[config.mk]
export PLATFORM = ihp-sg13g2
export DESIGN_NAME = operand_fwd_ctrl
export DESIGN_NICKNAME = d
export VERILOG_FILES = /design/src/rtl/cpu_pkg.sv /design/src/rtl/fwd_src_match.sv /design/src/rtl/operand_fwd_ctrl.sv
export SDC_FILE = /design/constraint.sdc
export NUM_CORES = 1
export LEC_CHECK = 0
export BUFFER_PORTS_ARGS = -buffer_cell sg13g2_buf_2
export CAP_MARGIN = 0
export CORE_MARGIN = 30
export CORE_UTILIZATION = 45
export DETAILED_ROUTE_END_ITERATION = 8
export PLACE_DENSITY = 0.68
export SLEW_MARGIN = 10
export SYNTH_ARGS = -nofsm -noshare
export SYNTH_HDL_FRONTEND = slang
export SYNTH_SLANG_ARGS = --single-unit
export TNS_END_PERCENT = 1
[constraint.sdc]
create_clock -name clk_i -period 1.9 [get_ports clk_i]
set_clock_uncertainty 0.1 [all_clocks]
set_input_delay 0.19 -clock clk_i [delete_from_list [all_inputs] [get_ports clk_i]]
set_output_delay 0.19 -clock clk_i [all_outputs]
set_load 0.1 [all_outputs]
[src/rtl/cpu_pkg.sv]
// Shared definitions for the operand-forwarding controller.
//   - forwarding mux select encodings
//   - controller FSM state encoding
//   - default widths of the shadow-slot destination field and stall counter
package cpu_pkg;

    localparam int REG_AW_DEF = 5;
    localparam int CNT_W_DEF  = 16;

    // Shadow slot = {valid, rd, regwrite, memread}
    localparam int SLOT_FLAG_W = 3;

    localparam logic [1:0] FWD_SEL_REG   = 2'b00;
    localparam logic [1:0] FWD_SEL_EXMEM = 2'b01;
    localparam logic [1:0] FWD_SEL_MEMWB = 2'b10;

    typedef enum logic {
        ST_RUN   = 1'b0,
        ST_STALL = 1'b1
    } state_t;

endpackage

[src/rtl/fwd_src_match.sv]
// Per-operand forwarding comparator (combinational).
// Ports:
//   src, used             source register of the ID instruction and its read flag
//   ex_valid/regwrite/rd  instruction currently in EX (will sit in EX/MEM next cycle)
//   mem_valid/regwrite/rd instruction currently in MEM (will sit in MEM/WB next cycle)
//   sel                   mux select the operand needs once it reaches EX
module fwd_src_match
    import cpu_pkg::*;
#(
    parameter int REG_AW = REG_AW_DEF
) (
    input  logic [REG_AW-1:0] src,
    input  logic              used,
    input  logic              ex_valid,
    input  logic              ex_regwrite,
    input  logic [REG_AW-1:0] ex_rd,
    input  logic              mem_valid,
    input  logic              mem_regwrite,
    input  logic [REG_AW-1:0] mem_rd,
    output logic [1:0]        sel
);

    // $0 is hard-wired, so it is never a forwarding source. The EX match is
    // checked first so the newest producer wins.
    always_comb begin
        sel = FWD_SEL_REG;
        if (used && (src != '0)) begin
            if (ex_valid && ex_regwrite && (src == ex_rd)) begin
                sel = FWD_SEL_EXMEM;
            end else if (mem_valid && mem_regwrite && (src == mem_rd)) begin
                sel = FWD_SEL_MEMWB;
            end
        end
    end

endmodule

[src/rtl/operand_fwd_ctrl.sv]
// ALU operand forwarding and load-use stall controller for the MIPS pipeline.
// Tracks a shadow copy of destination info for EX, MEM and WB, registers the
// A/B bypass selects as the ID instruction moves into EX, and requests a
// single-cycle stall on a load-use hazard.
// Ports:
//   clk_i, rst_i           clock, synchronous active-high reset
//   id_*                   decoded fields of the instruction in ID
//   flush_i                branch/jump kill of the ID instruction
//   fwd_a_sel_o/fwd_b_sel_o operand mux selects for the instruction in EX
//   stall_o                hold PC and IF/ID, bubble into ID/EX
//   stall_cnt_o            saturating count of load-use stalls
//
// state    | meaning
// ST_RUN   | normal issue; stall on load-use hazard unless flushed
// ST_STALL | bubble just entered EX; ID instruction issues this cycle
module operand_fwd_ctrl
    import cpu_pkg::*;
#(
    parameter int REG_AW = REG_AW_DEF,
    parameter int CNT_W  = CNT_W_DEF
) (
    input  logic              clk_i,
    input  logic              rst_i,
    input  logic              id_valid_i,
    input  logic [REG_AW-1:0] id_rs_i,
    input  logic [REG_AW-1:0] id_rt_i,
    input  logic              id_rs_used_i,
    input  logic              id_rt_used_i,
    input  logic [REG_AW-1:0] id_rd_i,
    input  logic              id_regwrite_i,
    input  logic              id_memread_i,
    input  logic              flush_i,
    output logic [1:0]        fwd_a_sel_o,
    output logic [1:0]        fwd_b_sel_o,
    output logic              stall_o,
    output logic [CNT_W-1:0]  stall_cnt_o
);

    state_t state_q, state_d;

    logic              ex_valid_q, ex_regwrite_q, ex_memread_q;
    logic [REG_AW-1:0] ex_rd_q;
    logic              mem_valid_q, mem_regwrite_q, mem_memread_q;
    logic [REG_AW-1:0] mem_rd_q;
    // WB slot is kept only for debug visibility; write-through in the
    // register file already covers WB->ID.
    logic              wb_valid_q, wb_regwrite_q, wb_memread_q;
    logic [REG_AW-1:0] wb_rd_q;

    logic       hazard;
    logic       ex_load;
    logic [1:0] sel_a, sel_b;

    assign hazard = id_valid_i && ex_valid_q && ex_memread_q && (ex_rd_q != '0) &&
                    ((id_rs_used_i && (id_rs_i == ex_rd_q)) ||
                     (id_rt_used_i && (id_rt_i == ex_rd_q)));

    // Flush beats the hazard: the instruction is dying anyway.
    always_comb begin
        state_d = state_q;
        stall_o = 1'b0;
        case (state_q)
            ST_RUN: begin
                if (hazard && !flush_i && !rst_i) begin
                    stall_o = 1'b1;
                    state_d = ST_STALL;
                end
            end
            ST_STALL: state_d = ST_RUN;
            default:  state_d = ST_RUN;
        endcase
    end

    assign ex_load = id_valid_i && !stall_o && !flush_i;

    fwd_src_match #(.REG_AW(REG_AW)) u_match_a (
        .src          (id_rs_i),
        .used         (id_rs_used_i),
        .ex_valid     (ex_valid_q),
        .ex_regwrite  (ex_regwrite_q),
        .ex_rd        (ex_rd_q),
        .mem_valid    (mem_valid_q),
        .mem_regwrite (mem_regwrite_q),
        .mem_rd       (mem_rd_q),
        .sel          (sel_a)
    );

    fwd_src_match #(.REG_AW(REG_AW)) u_match_b (
        .src          (id_rt_i),
        .used         (id_rt_used_i),
        .ex_valid     (ex_valid_q),
        .ex_regwrite  (ex_regwrite_q),
        .ex_rd        (ex_rd_q),
        .mem_valid    (mem_valid_q),
        .mem_regwrite (mem_regwrite_q),
        .mem_rd       (mem_rd_q),
        .sel          (sel_b)
    );

    always_ff @(posedge clk_i) begin
        if (rst_i) begin
            state_q        <= ST_RUN;
            ex_valid_q     <= 1'b0;
            ex_regwrite_q  <= 1'b0;
            ex_memread_q   <= 1'b0;
            ex_rd_q        <= '0;
            mem_valid_q    <= 1'b0;
            mem_regwrite_q <= 1'b0;
            mem_memread_q  <= 1'b0;
            mem_rd_q       <= '0;
            wb_valid_q     <= 1'b0;
            wb_regwrite_q  <= 1'b0;
            wb_memread_q   <= 1'b0;
            wb_rd_q        <= '0;
            fwd_a_sel_o    <= FWD_SEL_REG;
            fwd_b_sel_o    <= FWD_SEL_REG;
            stall_cnt_o    <= '0;
        end else begin
            state_q        <= state_d;
            wb_valid_q     <= mem_valid_q;
            wb_regwrite_q  <= mem_regwrite_q;
            wb_memread_q   <= mem_memread_q;
            wb_rd_q        <= mem_rd_q;
            mem_valid_q    <= ex_valid_q;
            mem_regwrite_q <= ex_regwrite_q;
            mem_memread_q  <= ex_memread_q;
            mem_rd_q       <= ex_rd_q;
            ex_valid_q     <= ex_load;
            ex_regwrite_q  <= ex_load && id_regwrite_i;
            ex_memread_q   <= ex_load && id_memread_i;
            ex_rd_q        <= ex_load ? id_rd_i : '0;
            fwd_a_sel_o    <= ex_load ? sel_a : FWD_SEL_REG;
            fwd_b_sel_o    <= ex_load ? sel_b : FWD_SEL_REG;
            if (stall_o && (stall_cnt_o != {CNT_W{1'b1}})) begin
                stall_cnt_o <= stall_cnt_o + {{(CNT_W-1){1'b0}}, 1'b1};
            end
        end
    end

endmodule

# After elaboration in Yosys (flattened, before gate mapping)
# Cells that the tools add are included.
# classes
add_sub_neg	1
n_eq_ne	5
n_mux	7
n_bitwise	4
n_reduce_logical	33
# ops
operator	count
$logic_and A1 B1 Y1	21
$eq A5 B5 Y1	4
$add A16 B1 Y16 const B	1
$ne A16 B16 Y1 const B	1
$reduce_bool A5 Y1	3
$reduce_or A4 Y1	2
$reduce_or A3 Y1	2
$mux W1	4
$mux W2	2
$not A1 Y1	4
$logic_not A1 Y1	3
$pmux W1 S2	1
$reduce_or A2 Y1	1
$logic_or A1 B1 Y1	1
# word_totals
reg_bits	36
in_bits	23
out_inout_bits	21
wordCells	63

# Depth between registers and ports, before layout
# Gate-level depths: netlist of the first run.
# logic_depth
word_depth	13
depth_mapped	7
ltp_nobuf	5

# Cells and area by module
# A second synthesis of the first run with hierarchy kept.
# unflattened
hier_cells	234
area_unflattened_um2	3875.5
# modules_own_cells
mod	n_inst	cells_per_inst	area_per_inst_um2	seq_area_each_um2
operand_fwd_ctrl	1	196	3382.0	1763.6
fwd_src_match	2	19	246.8	0.0

# Worst setup path before layout of the first run
# Ideal clock, no wire load.
# synth_path
path_type	register to register
startpoint	register ex_rd_q[0]
endpoint	register fwd_a_sel_o[0]
setup_ps	158
arrival_time_ps	1580
t_required_ps	1642
setup_slack_ps	62
stages_incl_launch_ff	8
path_buffers	2
synth_period_minus_slack_ps	1838
cell_sequence	dfrbpq_1 xor2_1 nor3_1 a22oi_1 buf_2 buf_1 nor2_1 nor3_1
# synth_via
elab_chain_cells	13
word_cells_on_any_way	19
classes_between	eq/ne (2); mux (3); bitwise (1); reduce/logical (13)
# synth_rtl
element	line_no	text
start: declaration	operand_fwd_ctrl.sv:42	logic [REG_AW-1:0] ex_rd_q;
start signal: assignment	operand_fwd_ctrl.sv:131	ex_rd_q <= ex_load ? id_rd_i : '0;
$eq A5 B5 Y1 (on tied branches)	operand_fwd_ctrl.sv:55, operand_fwd_ctrl.sv:56	
$logic_and A1 B1 Y1 (on tied branches)	operand_fwd_ctrl.sv:55, operand_fwd_ctrl.sv:56	
$logic_or A1 B1 Y1	operand_fwd_ctrl.sv:55	((id_rs_used_i && (id_rs_i == ex_rd_q)) ||
$logic_and A1 B1 Y1 (*)	operand_fwd_ctrl.sv:54	assign hazard = id_valid_i && ex_valid_q && ex_memread_q && (ex_rd_q != '0) &&
$logic_and A1 B1 Y1 (*) (2 in a row)	operand_fwd_ctrl.sv:64	if (hazard && !flush_i && !rst_i) begin
$mux W1 (*)	operand_fwd_ctrl.sv:64	
$mux W1 (*)	operand_fwd_ctrl.sv:62	case (state_q)
via stall_o	operand_fwd_ctrl.sv:35	output logic stall_o,
$logic_not A1 Y1 (*)	operand_fwd_ctrl.sv:74	assign ex_load = id_valid_i && !stall_o && !flush_i;
$logic_and A1 B1 Y1 (*) (2 in a row)	operand_fwd_ctrl.sv:74	
$not A1 Y1 (no source line) (*)	n/a	
$reduce_or A3 Y1 (no source line) (*)	n/a	
end signal: assignment	operand_fwd_ctrl.sv:132	fwd_a_sel_o <= ex_load ? sel_a : FWD_SEL_REG;
end: declaration	operand_fwd_ctrl.sv:33	output logic [1:0] fwd_a_sel_o,
# Mark *: on every way through the listed nets, which the timed path passes. The rest lies on a longest branch.
# A chain may end at the register's enable or synchronous reset.

# Worst setup path after layout of the first run
# layout_path
startpoint	register ex_rd_q[0]
endpoint	output stall_o
# layout_via
elab_chain_cells	8
word_cells_on_any_way	12
classes_between	eq/ne (2); mux (2); reduce/logical (8)
# layout_rtl
element	line_no
$eq A5 B5 Y1 (on tied branches)	operand_fwd_ctrl.sv:55, operand_fwd_ctrl.sv:56
$logic_and A1 B1 Y1 (on tied branches)	operand_fwd_ctrl.sv:55, operand_fwd_ctrl.sv:56
$logic_or A1 B1 Y1	operand_fwd_ctrl.sv:55
$logic_and A1 B1 Y1 (*)	operand_fwd_ctrl.sv:54
$logic_and A1 B1 Y1 (*) (2 in a row)	operand_fwd_ctrl.sv:64
$mux W1 (*)	operand_fwd_ctrl.sv:64
$mux W1 (*)	operand_fwd_ctrl.sv:62
end: declaration	operand_fwd_ctrl.sv:35
# Every way passes the cells marked *; elsewhere a longest branch is shown, timed or not.

==> results by group, run 1 <==
Drt
  • Metal2 Wirelength: approximately 3600 um
  • WL final: between 6000 and 7000 um
  • Metal4 WL post-DR: about 40 um
  • DR vias: ~1.6k
  • WL Metal3: ~3000 um
  • Antenna viol nets, final: 0
  • Wire per inst: 21.50 um
  • Drt drc: 0
  • Initial DRT Pass Iterations: 4
  • First-iteration detailed-routing DRC count: 118
  • Via density: roughly 5

Clock network
  • Total CTS buffers: 9
  • Clk slew on worst S/H paths: ~0.040 ns
  • Root Buffer: buf_4
  • # clock sinks: 36
  • Clock Tree Buf Depth: 2
  • TritonCTS clock tree: built
  • Clock latency on the worst-skew pair: between 0.2 and 0.25 ns
  • Resized cells post-CTS: 0
  • Max H-tree Level: 3

STA
  • RSZ-0062 raised after global routing: no
  • Final Hold Vio Count: 0
  • Hold slack: around 0.011 ns
  • Setup slack after layout: roughly 0.20 ns
  • Final period util: between 80 and 90%
  • Final setup vio count: 0
  • Slew margin rel.: 84.59%
  • Slew Limit Fails: 0
  • Fin crit period: ~1.7 ns
  • Final TNS setup: 0 ns
  • Max-fanout violation count: 0
  • Worst-margin pin slew: about 0.39 ns
  • Fmax: between 500 and 600 MHz

Yosys
  • Post-synthesis simple-gate area fraction: between 20% and 30%
  • Synth Flop Type: dfrbpq_1
  • Synth area leader: dfrbpq_1
  • Netlist cell types: 30
  • Synth top cells by count: dfrbpq_1, nor2_1, inv_1
  • Sequential fraction of the synthesis area: about half
  • Synth top area share: about half
  • Top post-synthesis cells by area: dfrbpq_1, nor2_1, xor2_1
  • Synth Register Bits: 36
  • Mux contribution to synthesized area: 5.584%
  • Gate Count Post-Synth: between 200 and 250
  • Mapped Avg Cell Area: ~17 um2
  • Yosys warning total: 1
  • Synthesized area: roughly 3600 um2
  • XOR/XNOR Fraction of Synth Area: a little over 8%
  • Largest family of logic cells by synthesized area: simple AND/OR/NAND/NOR gates
  • Compound-cell area share of the yosys netlist: 3.044%
  • Most frequent cell after synthesis: dfrbpq_1

Min path
  • HP Class: input port to register

Global routing
  • GRT overflow: 0
  • Global Route Usage Sum: between 4 and 5%
  • Initial antenna violation count: 0
  • Pin count of the biggest net entering global routing: 9
  • First-pass GRT wire length: 10630 um
  • Vias in the first global route: roughly 1.7k

Placed design
  • Pre-CTS WS: 0.2962 ns
  • Dpl cells: between 200 and 300
  • # port buffers: 43
  • Placed cell area: 4213 um2
  • Gpl congestion: about 0.49
  • DP HPWL: ~5500 um

Critical path
  • Reg-to-reg slack, setup: between 0.3 and 0.4 ns
  • CP arrival: 1.41 ns
  • Critical Path Sink: stall_o
  • Startpoint Class: register
  • Critical Path RT: between 1.5 and 2 ns
  • Crit-path max FO: 7
  • FF-to-FF path depth: 6
  • CP cell instances: xor2_1 -> nor3_1 -> a22oi_1 -> nor2_1 -> buf_2
  • Slowest stage delay, CP: 0.26 ns
  • Crit. End Element: output port
  • Reg2reg end: stall_cnt_o[3]
  • Crit path from: ex_rd_q[0]
  • Worst-path cell with the longest stage delay: buf_2
  • RR Startpoint: ex_rd_q[0]
  • Critical path class: register to output port

Floorplan
  • Std-Cell Rows: 23
  • Initial Util: a little under half
  • Core area: between 7000 and 8000 um2
  • I/O pin cnt: 44
  • Full die area: ~22000 um2
  • Die W: between 100 and 150 um
  • Tap cells: 0
  • Die H: between 100 and 150 um

Final layout
  • Layout Cells excl Fill: between 300 and 400
  • N_diodes: 0
  • Share of cells above drive strength 1: around 18%
  • Filler instances: 427
  • Nets: roughly 330
  • Final core utilization: 57.60%
  • Area grow syn2layout: 24.42%
  • Design area: 4447 um2

Power
  • VDD IR max: roughly 3.8 mV
  • P_leak: about 220 nW
  • Power Density: 331.7 nW/um2
  • Total power: roughly 1.5 mW

Status
  • Status: finished clean

Run
  • Max Cap Viol: 0
==> cell type report <==
class                   instances  area [um2]  area share, %
tie cells                      36       261.3          5.875
inverters                      17       92.53          2.081
clock inverters                 4       21.77         0.4896
flip-flops and latches         36        1764          39.66
clock buffers                   9       130.6          2.938
repair buffers                 58       544.3          12.24
multi-input cells             151        1633          36.72
==> worst min path at each step <==
stage / to / from / slack [ns] / depth (start not counted)
global placement: mem_regwrite_q / ex_regwrite_q / 0.20 / 1
global route: ex_rd_q[2] / id_rd_i[2] / 0.004 / 3
CTS: ex_rd_q[0] / id_rd_i[0] / 0.001 / 3
floorplan: mem_regwrite_q / ex_regwrite_q / 0.17 / 1
detailed placement: mem_regwrite_q / ex_regwrite_q / 0.19 / 1
finish: ex_rd_q[1] / id_rd_i[1] / 0.01 / 3
==> timing repair <==
| action | CTS | global route |
|---|---|---|
| hold buffers | 3 | 2 |
| setup buffers | 0 | 0 |
| endpoints found under the hold margin | 3 | 2 |
==> report_power, final <==
group	switching, mW	internal, mW	total, mW
Combinational	0.0431	0.0375	0.0807
Sequential	0.00418	1.03	1.04
Clock	0.179	0.180	0.359
==> worst max-delay path: cells and delay by family (launching register included) <==
| kind | cells | cell delay (ns) |
|---|---|---|
| simple gates | 2 | 0.34 |
| compound gates | 1 | 0.25 |
| buf+inv | 1 | 0.26 |
| xor+xnor | 1 | 0.12 |
| flops | 1 | 0.22 |
==> layer usage <==
metal	part of all wire (%)	global-route usage, %
Metal5	0	0
Metal2	54	10.92
Metal4	0.60	0
Metal3	45	7.082
==> flip-flops by register name, indices dropped and copies added (netlist names) <==
name / cells
fwd_b_sel_o: 2
state_q: 1
ex_rd_q: 5
mem_regwrite_q: 1
mem_valid_q: 1
ex_memread_q: 1
stall_cnt_o: 16
ex_valid_q: 1
fwd_a_sel_o: 2
ex_regwrite_q: 1
mem_rd_q: 5
==> cell families (layout without fill, tap and decap cells) <==
kind of cell | after synthesis | count (layout)
buf+inv | 25 | 88
flops | 36 | 36
compound gates | 11 | 11
simple gates | 109 | 109
mux | 11 | 11
xor+xnor | 20 | 20
other cells | 1 | 36
==> layout by cell type, fill, tap and decap left out <==
cell type / count
inv_1: 21
nand2_2: 1
nand3b_1: 3
nor4_2: 2
and3_1: 1
a22oi_1: 2
dfrbpq_1: 36
nor3_2: 1
buf_4: 9
buf_1: 10
dlygate4sd3_1: 5
buf_2: 43
nor2b_1: 16
xnor2_1: 6
xor2_1: 14
or3_1: 4
nand2_1: 3
and2_1: 1
nor3_1: 12
nor2_1: 30
or4_1: 2
or2_1: 1
mux2_1: 11
nor4_1: 10
nand3_1: 11
a221oi_1: 1
nand2b_1: 4
tiehi: 36
o21ai_1: 6
a21oi_1: 2
nand4_1: 7
Note: power is estimated with default switching activity, not from simulation.
==> inputs of run 2 (changes only) <==
- CTS_BUF_LIST: unset -> sg13g2_buf_8
==> run 2 against run 1 <==
- sequential power about the same
- final area unchanged
- total power is 14% higher
- fmax grew 4.3%
- critical endpoint unchanged
==> results by group, run 2 (synthesis gave the netlist of run 1 again) <==
Status
  • Status: finished clean

Clock network
  • Clock Tree Buf Depth: 2 (unchanged)
  • Clk slew on worst S/H paths: 0.03 ns (about the same)
  • Total CTS buffers: 9 (unchanged)
  • Max H-tree Level: 3 (unchanged)
  • Post-CTS setup repair buffer count: 0 (unchanged)
  • Resized cells post-CTS: 0 (unchanged)
  • Clock latency on the worst-skew pair: 0.17 ns (-0.06 ns)
  • Root Buffer: buf_8
  • CTS Hold Buffers Added: 0 (-3)
  • # clock sinks: 36 (unchanged)
  • TritonCTS clock tree: built

Placed design
  • # port buffers: 43 (unchanged)
  • Dpl cells: 293 (unchanged)
  • Gpl congestion: 0.4910 (unchanged)
  • DP HPWL: 5458 um (unchanged)
  • Pre-CTS WS: 0.2962 ns (unchanged)
  • Placed cell area: 4213 um2 (unchanged)

Critical path
  • Critical path class: register to output port
  • Crit-path max FO: 7 (unchanged)
  • Startpoint Class: register
  • Critical Path RT: 1.61 ns (about the same)
  • Crit. End Element: output port
  • CP arrival: 1.34 ns (-0.07 ns)

Final layout
  • Max FFs per register: 16 (unchanged)
  • Nets: 327 (-1.5%)
  • Most flop-heavy register: stall_cnt_o
  • Layout Cells excl Fill: 306 (-1.6%)
  • N_diodes: 0 (unchanged)
  • Final core utilization: 57.60% (unchanged)
  • Most common library cell in the layout ignoring fill and taps: buf_2
  • Design area: 4447 um2 (unchanged)
  • Most frequent cells in the layout: buf_2, dfrbpq_1, tiehi
  • Share of cells above drive strength 1: 18.30% (+0.29 points)
  • Area of the multi-input gates: 1633 um2 (unchanged)
  • Filler instances: 427 (unchanged)
  • Register area: 1764 um2 (unchanged)
  • Area grow syn2layout: 24.42% (unchanged)
  • Largest regs: stall_cnt_o x16, ex_rd_q x5, mem_rd_q x5

Power
  • Switching share of power: 15.29% (-0.046 points)
  • Comb power frac: 4.4% (-1.1 points)
  • Total power: 1.677 mW (+14%)
  • VDD IR max: 3.645 mV (-3.5%)
  • Flop pwr share: 62.0% (-8.2 points)
  • Clock power share: 33.6% (+9.3 points)
  • Int Power: 1.420 mW (+14%)
  • Power Density: 377.1 nW/um2 (+14%)
  • P_leak: 224.8 nW (+0.54%)
  • Switching power: 0.2564 mW (+13%)

Floorplan
  • Full die area: 22240 um2 (unchanged)
  • Core area: 7720 um2 (unchanged)
  • Die H: 149.1 um (unchanged)
  • I/O pin cnt: 44 (unchanged)
  • Std-Cell Rows: 23 (unchanged)
  • Initial Util: 46.30% (unchanged)
  • Die W: 149.1 um (unchanged)
  • Tap cells: 0 (unchanged)

Global routing
  • Global Route Usage Sum: 4.384% (-0.014 points)
  • Initial antenna violation count: 0 (unchanged)
  • GRT overflow: 0 (unchanged)
  • First-pass GRT wire length: 10660 um (+0.27%)
  • Vias in the first global route: 1718 (-0.52%)
  • Pin count of the biggest net entering global routing: 9 (unchanged)

Drt
  • Wire per inst: 21.74 um (+1.1%)
  • Metal2 Wirelength: 3619 um (-0.55%)
  • Initial DRT Pass Iterations: 4 (unchanged)
  • Via density: 5.141 (+0.36%)
  • Uppermost layer routed: Metal4
  • Drt drc: 0 (unchanged)
  • WL Metal3: 3007 um (about the same)
  • Metal4 WL post-DR: 27 um (-33%)
  • Antenna viol nets, final: 0 (unchanged)
  • DR vias: 1573 (-1.3%)
  • WL final: 6653 um (-0.51%)
  • First-iteration detailed-routing DRC count: 92 (-22%)

STA
  • Slew margin rel.: 84.65% (about the same)
  • Final Hold Vio Count: 0 (unchanged)
  • Final TNS setup: 0 ns (unchanged)
  • RSZ-0062 raised after global routing: no
  • Final setup vio count: 0 (unchanged)
  • Slew Limit Fails: 0 (unchanged)
  • Hold slack: 0.06461 ns (+0.05370 ns)
  • Final period util: 85.86% (-3.7 points)
  • Worst-margin pin slew: 0.3849 ns (-0.001536 ns)
  • Fin crit period: 1.631 ns (-0.07054 ns)
  • Setup slack after layout: 0.2687 ns (+0.07055 ns)
  • Max-fanout violation count: 0 (unchanged)
  • Fmax: 613.0 MHz (+4.3%)

Min path
  • HP Class: input port to register

Run
  • Max Cap Viol: 0 (unchanged)
run 2: cell types whose count changed in the layout (fill, tap and decap cells not counted):
cell           delta
dlygate4sd3_1     -5
buf_8             +9
buf_4             -9
run 2: final timing paths:
check                      from              to  slack, ns  cells past startpoint
setup / recovery     ex_rd_q[0]         stall_o       0.27                      5
hold / removal    id_regwrite_i   ex_regwrite_q       0.06                      3
setup reg to reg     ex_rd_q[0]  stall_cnt_o[3]       0.35                      6
hold reg to reg   ex_regwrite_q  mem_regwrite_q       0.21                      1
run 2: worst max-delay path: stages, from the launching register on:
cell and delay, ns:
dfrbpq_1 0.21, xor2_1 0.12, nor3_1 0.18, a22oi_1 0.24
nor2_1 0.16, buf_2 0.26
run 2: area by class of cell:
type / instances / share of cell area, %
Clock inverter: 4 / 0.4896
Sequential cell: 36 / 39.66
Multi-Input combinational cell: 151 / 36.72
Tie cell: 36 / 5.875
Inverter: 17 / 2.081
Clock buffer: 9 / 4.774
Timing Repair Buffer: 53 / 10.40
run 2: routing by layer:
layer,vias up,track usage (%)
Metal2,666,10.82
Metal4,0,0
Metal5,-,0
Metal3,8,7.114
Metal1,899,-
run 2: power groups by stage:
| stage | registers (mW) | clock network (mW) | logic, mW |
|---|---|---|---|
| after CTS | 1.04 | 0.577 | 0.0731 |
| after floorplan | 1.05 | 0 | 0.0470 |
| final | 1.04 | 0.564 | 0.0743 |
| after detailed placement | 1.05 | 0 | 0.0730 |
| after global routing | 1.04 | 0.611 | 0.0834 |
| after global placement | 1.05 | 0 | 0.0716 |
==> inputs of run 3 (changes only) <==
- ABC_AREA: unset -> 1
- PLACE_DENSITY: 0.68 -> 0.69
==> run 3 against run 2 <==
- combinational power decreased by 13%
- fmax decreased by 6.1%
- register-to-register slack got worse by 0.16 ns
- clock-buffer cell count unchanged
- hold slack improved by 0.0045 ns
- sequential cell count unchanged
- sequential share of layout area increased by 1.2 points
- final area decreased by 2.4%
- total power about the same
==> results by group, run 3 <==
Critical path
  • Crit. End Element: output port
  • Instance count on the critical path: 8 (+3)
  • RR Startpoint: stall_cnt_o[1]
  • Crit-path max FO: 7 (unchanged)
  • Crit path from: ex_rd_q[2]
  • Critical Path RT: 1.61 ns (about the same)
  • Startpoint Class: register
  • Slowest stage delay, CP: 0.22 ns (-0.04 ns)
  • CP arrival: 1.45 ns (+0.11 ns)
  • Reg2reg end: stall_cnt_o[0]
  • Critical Path Most Common Cell: nand3_1
  • Critical Path Sink: stall_o
  • CP top delay family: buffers and inverters
  • Critical path class: register to output port
  • CP cell instances: xnor2_1 -> nand3_1 -> nor3_1 -> inv_1 -> o21ai_1 -> nand3_1 -> inv_2 -> buf_4
  • CP bufs+invs: 3 (+2)
  • FF-to-FF path depth: 12 (+6)
  • Worst-path cell with the longest stage delay: dfrbpq_1
  • Reg-to-reg slack, setup: 0.19 ns (-0.16 ns)

Final layout
  • Most common library cell in the layout ignoring fill and taps: buf_2
  • Max FFs per register: 16 (unchanged)
  • Nets: 335 (+2.4%)
  • Most flop-heavy register: stall_cnt_o
  • Most frequent cells in the layout: buf_2, tiehi, inv_1, dfrbpq_1, nand2_1
  • N_diodes: 0 (unchanged)
  • Share of cells above drive strength 1: 20.82% (+2.5 points)
  • Layout Cells excl Fill: 317 (+3.6%)
  • Design area: 4338 um2 (-2.4%)
  • Largest regs: stall_cnt_o x16, ex_rd_q x5, mem_rd_q x5
  • Final core utilization: 60.38% (+2.8 points)
  • Area grow syn2layout: 27.45%

Yosys
  • Most frequent cell after synthesis: dfrbpq_1
  • Largest family of logic cells by synthesized area: simple AND/OR/NAND/NOR gates
  • Yosys warning total: 1 (unchanged)
  • XOR/XNOR Fraction of Synth Area: 8.955% (+0.83 points)
  • Synth Flop Type: dfrbpq_1
  • Synthesized area: 3404 um2 (-4.8%)
  • Mux contribution to synthesized area: 0% (-5.6 points)
  • Gate Count Post-Synth: 215 (+0.94%)
  • Post-synthesis simple-gate area fraction: 27.61% (-1.3 points)
  • Synth Register Bits: 36 (unchanged)
  • Top post-synthesis cells by area: dfrbpq_1, xnor2_1, nand3_1
  • Sequential fraction of the synthesis area: 51.81% (+2.5 points)
  • Compound-cell area share of the yosys netlist: 4.851% (+1.8 points)
  • Synth area leader: dfrbpq_1
  • Synth top cells by count: dfrbpq_1, inv_1, nand2_1
  • Mapped Avg Cell Area: 15.83 um2 (-5.7%)
  • Synth top area share: 51.81% (+2.5 points)
  • Netlist cell types: 26 (-13%)

STA
  • Fmax: 575.6 MHz (-6.1%)
  • Slew Limit Fails: 0 (unchanged)
  • Final period util: 91.44% (+5.6 points)
  • Final setup vio count: 0 (unchanged)
  • Setup slack after layout: 0.1627 ns (-0.1060 ns)
  • Slew margin rel.: 90.88% (+6.2 points)
  • Fin crit period: 1.737 ns (+0.1060 ns)
  • Final TNS setup: 0 ns (unchanged)
  • Final Hold Vio Count: 0 (unchanged)
  • Max-fanout violation count: 0 (unchanged)
  • Hold slack: 0.06912 ns (+0.004508 ns)
  • RSZ-0062 raised after global routing: no
  • Worst-margin pin slew: 0.2286 ns (-0.1563 ns)

Clock network
  • TritonCTS clock tree: built
  • Max H-tree Level: 3 (unchanged)
  • CTS Hold Buffers Added: 0 (unchanged)
  • Total CTS buffers: 9 (unchanged)
  • Clk slew on worst S/H paths: 0.03 ns (about the same)
  • Clock latency on the worst-skew pair: 0.17 ns (about the same)
  • # clock sinks: 36 (unchanged)
  • Root Buffer: buf_8
  • Clock Tree Buf Depth: 2 (unchanged)

Floorplan
  • Tap cells: 0 (unchanged)
  • Die W: 147.0 um (-1.4%)
  • Die H: 147.0 um (-1.4%)
  • Full die area: 21600 um2 (-2.9%)
  • Std-Cell Rows: 22 (-4.3%)
  • Initial Util: 47.37% (+1.1 points)
  • Core area: 7185 um2 (-6.9%)
  • I/O pin cnt: 44 (unchanged)

Placed design
  • Gpl congestion: 0.5050 (+2.9%)
  • # port buffers: 43 (unchanged)
  • Pre-CTS WS: 0.08308 ns (-0.2132 ns)
  • DP HPWL: 5275 um (-3.4%)
  • Dpl cells: 297 (+1.4%)
  • Placed cell area: 4053 um2 (-3.8%)

Power
  • P_leak: 195.1 nW (-13%)
  • Total power: 1.676 mW (about the same)
  • Power Density: 386.4 nW/um2 (+2.5%)
  • VDD IR max: 5.081 mV (+39%)

Drt
  • Drt drc: 0 (unchanged)
  • Via density: 4.839 (-5.9%)
  • Wire per inst: 20.41 um (-6.1%)
  • First-iteration detailed-routing DRC count: 44 (-52%)
  • Initial DRT Pass Iterations: 4 (unchanged)
  • Antenna viol nets, final: 0 (unchanged)
  • WL final: 6469 um (-2.8%)
  • DR vias: 1534 (-2.5%)

Global routing
  • Pin count of the biggest net entering global routing: 9 (unchanged)
  • First-pass GRT wire length: 10300 um (-3.4%)
  • GRT overflow: 0 (unchanged)
  • Global Route Usage Sum: 4.380% (about the same)
  • Initial antenna violation count: 0 (unchanged)
  • Vias in the first global route: 1695 (-1.3%)

Run
  • Max Cap Viol: 0 (unchanged)

Min path
  • HP Class: input port to register

Status
  • Status: finished clean
## run 3: cell types whose count changed after synthesis, sizes merged, moves of 4 or more
cell / before / now
a21oi: 2 / 12
mux2: 11 / 0
nor4: 12 / 3
nand3: 11 / 21
xnor2: 6 / 14
inv: 17 / 27
nor2: 30 / 21
or3: 4 / 0
nand2: 4 / 28
xor2: 14 / 7
## run 3: worst min-delay path by stage
| stage | startpoint | depth (start not counted) | to |
|---|---|---|---|
| after floorplan | rst_i | 1 | stall_cnt_o[10] |
| after global placement | ex_regwrite_q | 2 | mem_regwrite_q |
| after detailed placement | ex_regwrite_q | 2 | mem_regwrite_q |
| after CTS | id_rd_i[1] | 2 | ex_rd_q[1] |
| after global routing | id_memread_i | 2 | ex_memread_q |
| final | id_memread_i | 2 | ex_memread_q |
## run 3: final cells by class
class                           instances  area, um2
Timing Repair Buffer                   56      491.7
Multi-Input combinational cell        146       1410
Sequential cell                        36       1771
Clock inverter                          7      38.10
Fill cell                             405       2847
Tie cell                               36      261.3
Clock buffer                            9      212.3
Inverter                               27      154.2
## run 3: cells by family after synthesis
| group | count (synthesis) |
|---|---|
| other | 1 |
| xor gates and xnor gates | 21 |
| buffers and inverters | 32 |
| DFF | 36 |
| and+or+nand+nor | 108 |
| AOI/OAI and AO/OA | 17 |
## run 3: per-layer routing
metal | track usage [%] | wire, um | vias to the layer above | part of all wire, %
Metal2 | 10.89 | 3549 | 637 | 55
Metal1 | - | - | 883 | -
Metal3 | 7.058 | 2888 | 12 | 45
Metal5 | 0 | 6 | - | 0.093
Metal4 | 0 | 25 | 2 | 0.39
## run 3: repair_timing
item,in CTS,in global routing
endpoints found under the setup margin,0,8
setup buffers,0,4
resized for setup,0,1
## run 3: power breakdown
part           switching [mW]  internal (mW)
clock network           0.214          0.358
registers             0.00365           1.04
logic                  0.0352         0.0296
